File: src/rtl/nand_op_sequencer.sv
// nand_op_sequencer
//   Sequences one NAND program-type operation onto the bus-cycle toggle
//   engine: CMD1, 0-5 address bytes, N data bytes, optional CMD2, then an
//   optional tWB delay plus ready/busy wait. Every bus byte is one toggle
//   run of a single WE# pulse, handshaked as LAUNCH (enable until done)
//   then RELEASE (disable until done drops).
//
// Ports
//   clk, reset_n          clock, async active-low reset
//   req                   start, sampled in IDLE only
//   cmd1, cmd2, use_cmd2  command bytes, cmd2 issued after data if use_cmd2
//   addr, addr_cycles     address bytes (LSB byte first), count 0-5 (6,7 -> 5)
//   data_cycles           data byte count, 0 = none
//   wait_rb               wait tWB then for rb_n high after the last byte
//   wr_data/wr_valid/wr_pop  show-ahead write data source
//   rb_n                  flash ready/busy (async, low = busy)
//   tg_enable/tg_cnt/tg_setup/tg_hold/tg_done  toggle engine interface
//   io_data, io_oe        flash I/O byte and output enable
//   busy, op_done, op_err status; op_err = ready/busy timeout
module nand_op_sequencer #(
    parameter int TWB_CYC    = 20,
    parameter int RB_TIMEOUT = 1048576,
    parameter int DATA_W     = 12
) (
    input  logic              clk,
    input  logic              reset_n,
    input  logic              req,
    input  logic [7:0]        cmd1,
    input  logic [7:0]        cmd2,
    input  logic              use_cmd2,
    input  logic [39:0]       addr,
    input  logic [2:0]        addr_cycles,
    input  logic [DATA_W-1:0] data_cycles,
    input  logic              wait_rb,
    input  logic [7:0]        wr_data,
    input  logic              wr_valid,
    output logic              wr_pop,
    input  logic              rb_n,
    output logic              tg_enable,
    output logic [11:0]       tg_cnt,
    output logic [4:0]        tg_setup,
    output logic [4:0]        tg_hold,
    input  logic              tg_done,
    output logic [7:0]        io_data,
    output logic              io_oe,
    output logic              busy,
    output logic              op_done,
    output logic              op_err
);

    // Control vectors {CE#,CLE,ALE,WE#,RE#}
    localparam logic [4:0] VEC_IDLE = 5'b10011;
    localparam logic [4:0] CMD_SU   = 5'b01001;
    localparam logic [4:0] CMD_HD   = 5'b01011;
    localparam logic [4:0] ADR_SU   = 5'b00101;
    localparam logic [4:0] ADR_HD   = 5'b00111;
    localparam logic [4:0] DAT_SU   = 5'b00001;
    localparam logic [4:0] DAT_HD   = 5'b00011;

    localparam logic [20:0] TWB_LAST = 21'(TWB_CYC - 1);
    localparam logic [20:0] RB_LAST  = 21'(RB_TIMEOUT - 1);

    typedef enum logic [2:0] {
        S_IDLE, S_CMD1, S_ADDR, S_DATA, S_CMD2, S_TWB, S_RBWAIT, S_FIN
    } state_t;

    // PRE gates every launch on tg_done low (and wr_valid for data bytes)
    typedef enum logic [1:0] {P_PRE, P_LAUNCH, P_RELEASE} phase_t;

    state_t             state, state_n;
    phase_t             phase, phase_n;
    logic [2:0]         aidx, aidx_n;
    logic [DATA_W-1:0]  didx, didx_n;
    logic [20:0]        tmr, tmr_n;

    logic [7:0]         cmd1_q, cmd2_q, byte_q;
    logic [39:0]        addr_q;
    logic [2:0]         acyc_q;
    logic [DATA_W-1:0]  dcyc_q;
    logic               use_cmd2_q, wait_rb_q;
    logic               pop_q, err_q;
    logic [1:0]         rb_sync;

    logic               latch, launch, err_set, last_byte, run;
    logic [7:0]         addr_byte, next_byte;
    state_t             after_cmd1, after_addr, after_data, after_cmd2, after_run;

    // Phase-skip chain: each phase falls through to the next enabled one
    always_comb begin
        after_cmd2 = wait_rb_q ? S_TWB : S_FIN;
        after_data = use_cmd2_q ? S_CMD2 : after_cmd2;
        after_addr = (dcyc_q != '0) ? S_DATA : after_data;
        after_cmd1 = (acyc_q != 3'd0) ? S_ADDR : after_addr;
    end

    always_comb begin
        case (aidx)
            3'd0:    addr_byte = addr_q[7:0];
            3'd1:    addr_byte = addr_q[15:8];
            3'd2:    addr_byte = addr_q[23:16];
            3'd3:    addr_byte = addr_q[31:24];
            default: addr_byte = addr_q[39:32];
        endcase
    end

    always_comb begin
        last_byte = 1'b1;
        after_run = after_cmd2;
        next_byte = 8'h00;
        case (state)
            S_CMD1: begin after_run = after_cmd1; next_byte = cmd1_q; end
            S_ADDR: begin
                after_run = after_addr;
                next_byte = addr_byte;
                last_byte = (aidx == acyc_q - 3'd1);
            end
            S_DATA: begin
                after_run = after_data;
                next_byte = wr_data;
                // compare against count-1 so a full-scale count never wraps
                last_byte = (didx == dcyc_q - DATA_W'(1));
            end
            S_CMD2: next_byte = cmd2_q;
            default: ;
        endcase
    end

    assign run = (state == S_CMD1) || (state == S_ADDR) ||
                 (state == S_DATA) || (state == S_CMD2);

    always_comb begin
        state_n = state;
        phase_n = phase;
        aidx_n  = aidx;
        didx_n  = didx;
        tmr_n   = tmr;
        latch   = 1'b0;
        launch  = 1'b0;
        err_set = 1'b0;
        case (state)
            S_IDLE: if (req) begin
                latch   = 1'b1;
                state_n = S_CMD1;
                phase_n = P_PRE;
                aidx_n  = '0;
                didx_n  = '0;
                tmr_n   = '0;
            end
            S_CMD1, S_ADDR, S_DATA, S_CMD2: begin
                case (phase)
                    P_PRE: if (!tg_done && (state != S_DATA || wr_valid)) begin
                        launch  = 1'b1;
                        phase_n = P_LAUNCH;
                    end
                    P_LAUNCH: if (tg_done) phase_n = P_RELEASE;
                    P_RELEASE: if (!tg_done) begin
                        phase_n = P_PRE;
                        if (!last_byte && state == S_ADDR)      aidx_n = aidx + 3'd1;
                        else if (!last_byte && state == S_DATA) didx_n = didx + DATA_W'(1);
                        else begin
                            state_n = after_run;
                            tmr_n   = '0;
                        end
                    end
                    default: phase_n = P_PRE;
                endcase
            end
            S_TWB: begin
                if (tmr == TWB_LAST) begin
                    tmr_n   = '0;
                    state_n = S_RBWAIT;
                end else begin
                    tmr_n = tmr + 21'd1;
                end
            end
            S_RBWAIT: begin
                if (rb_sync[1]) begin
                    state_n = S_FIN;
                end else if (tmr == RB_LAST) begin
                    err_set = 1'b1;
                    state_n = S_FIN;
                end else begin
                    tmr_n = tmr + 21'd1;
                end
            end
            S_FIN:   state_n = S_IDLE;
            default: state_n = S_IDLE;
        endcase
    end

    always_ff @(posedge clk or negedge reset_n) begin
        if (!reset_n) begin
            state      <= S_IDLE;
            phase      <= P_PRE;
            aidx       <= '0;
            didx       <= '0;
            tmr        <= '0;
            cmd1_q     <= '0;
            cmd2_q     <= '0;
            addr_q     <= '0;
            acyc_q     <= '0;
            dcyc_q     <= '0;
            use_cmd2_q <= 1'b0;
            wait_rb_q  <= 1'b0;
            byte_q     <= '0;
            pop_q      <= 1'b0;
            err_q      <= 1'b0;
            rb_sync    <= 2'b11;
        end else begin
            state   <= state_n;
            phase   <= phase_n;
            aidx    <= aidx_n;
            didx    <= didx_n;
            tmr     <= tmr_n;
            rb_sync <= {rb_sync[0], rb_n};
            if (latch) begin
                cmd1_q     <= cmd1;
                cmd2_q     <= cmd2;
                addr_q     <= addr;
                acyc_q     <= (addr_cycles > 3'd5) ? 3'd5 : addr_cycles;
                dcyc_q     <= data_cycles;
                use_cmd2_q <= use_cmd2;
                wait_rb_q  <= wait_rb;
            end
            // byte captured on launch so it is stable for the whole run
            if (launch) byte_q <= next_byte;
            pop_q <= launch && (state == S_DATA);
            if (latch)        err_q <= 1'b0;
            else if (err_set) err_q <= 1'b1;
        end
    end

    always_comb begin
        tg_setup = VEC_IDLE;
        tg_hold  = VEC_IDLE;
        case (state)
            S_CMD1, S_CMD2: begin tg_setup = CMD_SU; tg_hold = CMD_HD; end
            S_ADDR:         begin tg_setup = ADR_SU; tg_hold = ADR_HD; end
            S_DATA:         begin tg_setup = DAT_SU; tg_hold = DAT_HD; end
            default: ;
        endcase
    end

    assign tg_enable = run && (phase == P_LAUNCH);
    assign tg_cnt    = 12'd1;
    assign io_oe     = run;
    assign io_data   = run ? byte_q : 8'h00;
    assign wr_pop    = pop_q;
    assign busy      = (state != S_IDLE);
    assign op_done   = (state == S_FIN);
    assign op_err    = err_q;

endmodule

File: config.mk
export PLATFORM = asap7
export DESIGN_NAME = nand_op_sequencer
export DESIGN_NICKNAME = d
export VERILOG_FILES = /design/src/rtl/nand_op_sequencer.sv
export SDC_FILE = /design/constraint.sdc
export NUM_CORES = 1
export LEC_CHECK = 0
export ABC_AREA = 1
export BUFFER_PORTS_ARGS = -buffer_cell BUFx2_ASAP7_75t_R
export CAP_MARGIN = 15
export CORE_MARGIN = 2
export CORE_UTILIZATION = 55
export CORNER = BC
export DETAILED_ROUTE_END_ITERATION = 8
export GPL_TIMING_DRIVEN = 0
export PLACE_DENSITY = 0.78
export RECOVER_POWER = 100
export SYNTH_ARGS = -nofsm -noshare
export SYNTH_HDL_FRONTEND = slang
export SYNTH_SLANG_ARGS = --single-unit
File: constraint.sdc
# times in ps, capacitances in fF
create_clock -name clk -period 800 [get_ports clk]
set_input_delay 160 -clock clk [delete_from_list [all_inputs] [get_ports clk]]
set_output_delay 160 -clock clk [all_outputs]
set_load 3 [all_outputs]
==> results of run 1 <==
-- routing by layer --
metal | vias up | wire [um]
M7 | - | 0
M6 | 0 | 0
M5 | 0 | 119
M4 | 84 | 294
M3 | 560 | 1310
M2 | 4883 | 933
M1 | 3487 | -
-- per-stage QoR --
| step | util | hold WS, ps |
|---|---|---|
| 5_1_grt | 0.663 | 31.7 |
| 4_1_cts | 0.667 | 31.6 |
| 2_1_floorplan | - | 30.8 |
| 6_report | 0.663 | 31.5 |
| 3_3_place_gp | 0.637 | 31.5 |
| 3_5_place_dp | 0.640 | 31.4 |
-- registers in the layout (all words and copies together) (netlist names), 3 cells and up --
| name | count |
|---|---|
| acyc_q | 3 |
| dcyc_q | 12 |
| cmd1_q | 8 |
| addr_q | 40 |
| state | 3 |
| tmr | 21 |
| didx | 12 |
| cmd2_q | 8 |
| byte_q | 8 |
| aidx | 3 |
-- path summary, 6_finish.rpt --
kind | from | to | slack [ps] | depth (start not counted)
max reg2reg | dcyc_q[0] | tmr[16] | 462 | 13
min | rb_sync[0] | rb_sync[1] | 32 | 1
max | state[2] | tg_setup[1] | 297 | 9
min reg2reg | rb_sync[0] | rb_sync[1] | 32 | 1
min in group asynchronous | reset_n | dcyc_q[4] | 116 | 1
max in group asynchronous | reset_n | addr_q[26] | 547 | 2
-- cells by family after synthesis --
logic type | count (synthesis) | synth area share
simple gates | 346 | 0.283
compound gates | 238 | 0.206
buf+inv | 220 | 0.0997
xor+xnor | 22 | 0.0285
flops | 126 | 0.383
other cells | 2 | 0.000701
-- Yosys cell counts, drive strengths merged (5+ instances only) --
cell         n
AND2        17
INV        150
DFFASRHQN  126
OA21        14
AND3       101
NOR3         5
BUF         70
AO21        93
AO22        14
XNOR2        5
NOR2        65
NAND3       36
OAI21       64
AOI22       16
NAND2      112
OA211       10
XOR2        17
AOI21       23
-- power groups by stage --
stage               clock (mW)  sequential [mW]  combinational, mW
floorplan                    0            0.381              0.749
global placement             0            0.387              0.864
finish                   0.259            0.382              0.856
CTS                      0.260            0.382              0.875
global route             0.267            0.386              0.893
detailed placement           0            0.387              0.873
-- placed cells by master (no fill, tap or decap), types with 4 or more instances in the layout --
master	synthesis	routed
BUFx2	54	171
INVx1	148	150
TIEHIx1	1	130
DFFASRHQNx1	126	126
AND3x1	101	101
AO21x1	93	93
NAND2x1	87	89
OAI21x1	64	64
NOR2x1	60	60
NAND3x1	36	36
AOI21x1	23	23
NAND2x2	25	23
AND2x2	17	17
AOI22x1	16	16
BUFx10	0	16
XOR2x2	15	15
OA21x2	14	14
AO22x1	14	14
TIELOx1	1	11
OA211x2	10	10
XNOR2x2	5	5
NOR2x2	5	5
INVx5	0	5
NOR3x1	4	4
BUFx6f	8	4
-- layout make-up --
type	instances	area, um^2
Buffer	70	5.51
Tie cell	141	6.17
Inverter	150	6.56
Multi-Input combinational cell	606	64.4
Clock buffer	18	3.60
Sequential cell	126	47.8
Clock inverter	14	2.49
Fill cell	1220	75.2
Timing Repair Buffer	109	7.95
Tap cell	110	3.21
==> impl_metrics.json, run 1 <==
{
  "vias": 9014,
  "grt_max_degree": 59,
  "postCtsSetupRepairBufs": 0,
  "overflow": 0,
  "layout_min_cycle_time_ps": 503,
  "power_switching_uw": 702,
  "internal-power_uw": 795,
  "grt_first_pass_wirelength_um": 4110,
  "worst_path_largest_cell_delay_ps": 41,
  "worstMarginPinSlew_ps": 197,
  "cts_hold_buf": 0,
  "die_area_um2": 364,
  "path_class": "register to primary output",
  "io_pins": 123,
  "vdd_drop_max_uv": 3430,
  "routed_wl_um": 2660,
  "drt_first_iter_violations": 284,
  "postPlaceCellArea_um2": 143,
  "grt_pass1_vias": 8078,
  "ys_warn_count": 1,
  "fin_area_um2": 148,
  "num_rows": 55,
  "ys_top_cells_by_area": "DFFASRHQNx1, AND3x1, AO21x1",
  "layout_setup_ws_ps": 297,
  "cap_violations": 0,
  "numCtsBuffers": 17,
  "swShare": 0.469,
  "die_w_um": 19.1,
  "ys_types": 36,
  "drc_errors": 0,
  "htree_num_levels": 4,
  "crit_required_ps": 640,
  "cts.sinks": 126,
  "startpoint_type": "register",
  "drive_above_1_share": 0.245,
  "num_antenna_cells": 0,
  "start_util": 0.560,
  "die_h_um": 19.1,
  "syn-instance-count": 954,
  "skew_ps": 6.11,
  "cts-root-buf": "BUFx4",
  "cts_resized": 0,
  "coreArea_um2": 223,
  "io_buffers": 107,
  "async_flop_share": 1.00,
  "comb_power_share": 0.572,
  "worstPathCellList": "BUFx2, INVx1, NAND2x1, NAND2x1, BUFx2, INVx1, BUFx2, BUFx2, BUFx2",
  "clockBufferDepth": 2,
  "hold_path_class": "register to register",
  "grtUsageTotal": 0.0874,
  "place_inst": 1312,
  "p_leak_nw": 73.6,
  "hpwl_um": 2100,
  "final_hold_viol_count": 0,
  "gr-usage-m2": 0.193,
  "synth_flop_cell": "DFFASRHQNx1",
  "clock_latency_ps": 64,
  "netlist_area_um2": 125,
  "final_nets": 1308,
  "fin_cells": 1344,
  "critPathBufInv": 7,
  "post-place-ws_ps": 396,
  "place_congestion": 0.565,
  "viasPerCell": 6.71,
  "syn_area_per_cell_um2": 0.131,
  "power_mw": 1.50,
  "cp_common_cell": "BUFx2",
  "cp_max_fo": 12,
  "routedWlPerCell_um": 1.98,
  "cp.arrival_ps": 343,
  "setup_viol": 0,
  "critPathSlowestCell": "BUFx2",
  "status": "completed",
  "fin_crit_sh": 0.628,
  "grt_busiest_layer": "M2",
  "synth_seq_cells": 126,
  "cts_tree": "built",
  "slew_viol_final": 0,
  "end_kind": "primary output",
  "power.share.clock": 0.173,
  "synth_seq_area_share": 0.383,
  "use_m4": 0.0279,
  "grt_use_m3": 0.178,
  "rsz0062_at_grt": "no",
  "antenna_left": 0,
  "slew_headroom": 0.386,
  "finalSetupTns_ps": 0,
  "first_pass_iters": 4,
  "power_density_nw_per_um2": 10100,
  "syn_to_final_growth_pct": 18.3,
  "netlist.area_leader.share": 0.383,
  "crit_family": "buffers and inverters",
  "pwr-share-seq": 0.255,
  "cts.clk_slew.worst_paths_ps": 12,
  "synth_top_area_cell": "DFFASRHQNx1",
  "fmax_mhz": 1990
}
(Power assumes the default switching activity.)
==> inputs of run 2 (changes only) <==
- clock period: 800 -> 515 ps (I/O delays scaled with it)
==> run 2 against run 1 <==
  * Count of clock-buffer cells in the layout unchanged
  * Sequential power up 55%
  * Non-clock buffer count unchanged
==> impl_metrics.json, run 2 (synthesis results as in run 1) <==
{
  "status": "completed",
  "skew_ps": 6.10,
  "viasPerCell": 6.67,
  "crit_family": "buffers and inverters",
  "cts_resized": 0,
  "first_pass_iters": 4,
  "cts.sinks": 126,
  "slew_headroom": 0.383,
  "whs_ps": 31.5,
  "cap_violations": 0,
  "grt_max_degree": 59,
  "p_leak_nw": 73.7,
  "routedWlPerCell_um": 1.97,
  "largest_registers": "addr_q x40, tmr x21",
  "worstMarginPinSlew_ps": 198,
  "end_kind": "primary output",
  "cts_tree": "built",
  "io_buffers": 107,
  "die_w_um": 19.1,
  "hpwl_um": 2100,
  "cp_max_fo": 12,
  "postCtsSetupRepairBufs": 0,
  "clockBufferDepth": 2,
  "worstPathCellList": "BUFx2, INVx1, NAND2x1, NAND2x1, BUFx2, INVx1, BUFx2, NOR2x1, BUFx2",
  "layout_setup_ws_ps": 69.3,
  "cts.clk_slew.worst_paths_ps": 12,
  "post-place-ws_ps": 168,
  "clock_latency_ps": 64,
  "final_nets": 1308,
  "cts-root-buf": "BUFx4",
  "vdd_drop_max_uv": 5330,
  "cts_hold_buf": 0,
  "overflow": 0,
  "critPathBufInv": 6,
  "layout_min_cycle_time_ps": 446,
  "hold_path_class": "register to register",
  "drc_errors": 0,
  "antenna_left": 0,
  "drt_first_iter_violations": 291,
  "grt_pass1_vias": 8078,
  "final_hold_viol_count": 0,
  "worst_path_largest_cell_delay_ps": 42,
  "io_pins": 123,
  "path_class": "register to primary output",
  "numCtsBuffers": 17,
  "drive_above_1_share": 0.246,
  "num_rows": 55,
  "layout_commonest_cell": "BUFx2",
  "largest_reg_flops": 40,
  "layout_common_cells": "BUFx2, INVx1, TIEHIx1",
  "largest-register": "addr_q",
  "fin_area_um2": 148,
  "die_area_um2": 364,
  "start_util": 0.560,
  "power_density_nw_per_um2": 15700,
  "fin_crit_sh": 0.865,
  "cp_common_cell": "BUFx2",
  "postPlaceCellArea_um2": 143,
  "cp.arrival_ps": 343,
  "rsz0062_at_grt": "no",
  "critPathSlowestCell": "NAND2x1",
  "num_antenna_cells": 0,
  "slew_viol_final": 0,
  "setup_viol": 0,
  "startpoint_type": "register",
  "grt_first_pass_wirelength_um": 4110,
  "grtUsageTotal": 0.0874,
  "routed_wl_um": 2650,
  "fmax_mhz": 2240,
  "crit_required_ps": 412,
  "vias": 8967,
  "htree_num_levels": 4,
  "place_congestion": 0.565,
  "syn_to_final_growth_pct": 18.3,
  "die_h_um": 19.1,
  "coreArea_um2": 223,
  "finalSetupTns_ps": 0
}
## run 2: cell type report
class | count | area, um^2
Multi-Input combinational cell | 606 | 64.4
Sequential cell | 126 | 47.8
Inverter | 150 | 6.56
Clock buffer | 18 | 3.60
Tap cell | 110 | 3.21
Buffer | 70 | 5.51
Fill cell | 1221 | 75.2
Timing Repair Buffer | 109 | 7.95
Tie cell | 141 | 6.17
Clock inverter | 14 | 2.49
## run 2: metal layers
layer / track usage / wire, um / vias to the layer above
M7: 0 / 0 / -
M6: 0 / 0 / 0
M5: 0.0274 / 119 / 0
M4: 0.0279 / 285 / 88
M3: 0.178 / 1310 / 525
M2: 0.193 / 939 / 4866
M1: - / - / 3488
## run 2: worst register-to-register path, stage by stage, from the launching register on
cell and delay [ps]:
DFFASRHQNx1 39, BUFx2 22, INVx1 31, NAND2x1 29
NAND2x1 21, BUFx2 27, INVx1 32, AO21x1 24
BUFx2 20, AOI21x1 18, BUFx2 33, NAND2x1 16
NAND2x1 10
## run 2: path summary, 6_finish.rpt
check                              to  slack (ps)        from  depth (start not counted)
max in group asynchronous  addr_q[26]         317     reset_n                          2
max reg2reg                   didx[6]         179    state[2]                         12
max                        io_data[3]          69    state[2]                          9
min in group asynchronous   dcyc_q[5]          57     reset_n                          1
min reg2reg                rb_sync[1]          32  rb_sync[0]                          1
min                        rb_sync[1]          32  rb_sync[0]                          1
## run 2: stage by stage
step                      cells  utilization  power, mW
after detailed placement   1312        0.640       1.96
after global placement     1310        0.637       1.94
final                      1344        0.662       2.32
after CTS                  1344        0.667       2.36
after floorplan            1093            -       1.76
after global routing       1344        0.662       2.40
## run 2: report_power, final
group / internal [mW] / total [mW] / leakage, nW / switching, mW
clock network: 0.218 / 0.402 / 4.58 / 0.184
logic: 0.506 / 1.33 / 55.2 / 0.823
registers: 0.511 / 0.594 / 13.9 / 0.0829
total: 1.23 / 2.32 / 73.7 / 1.09
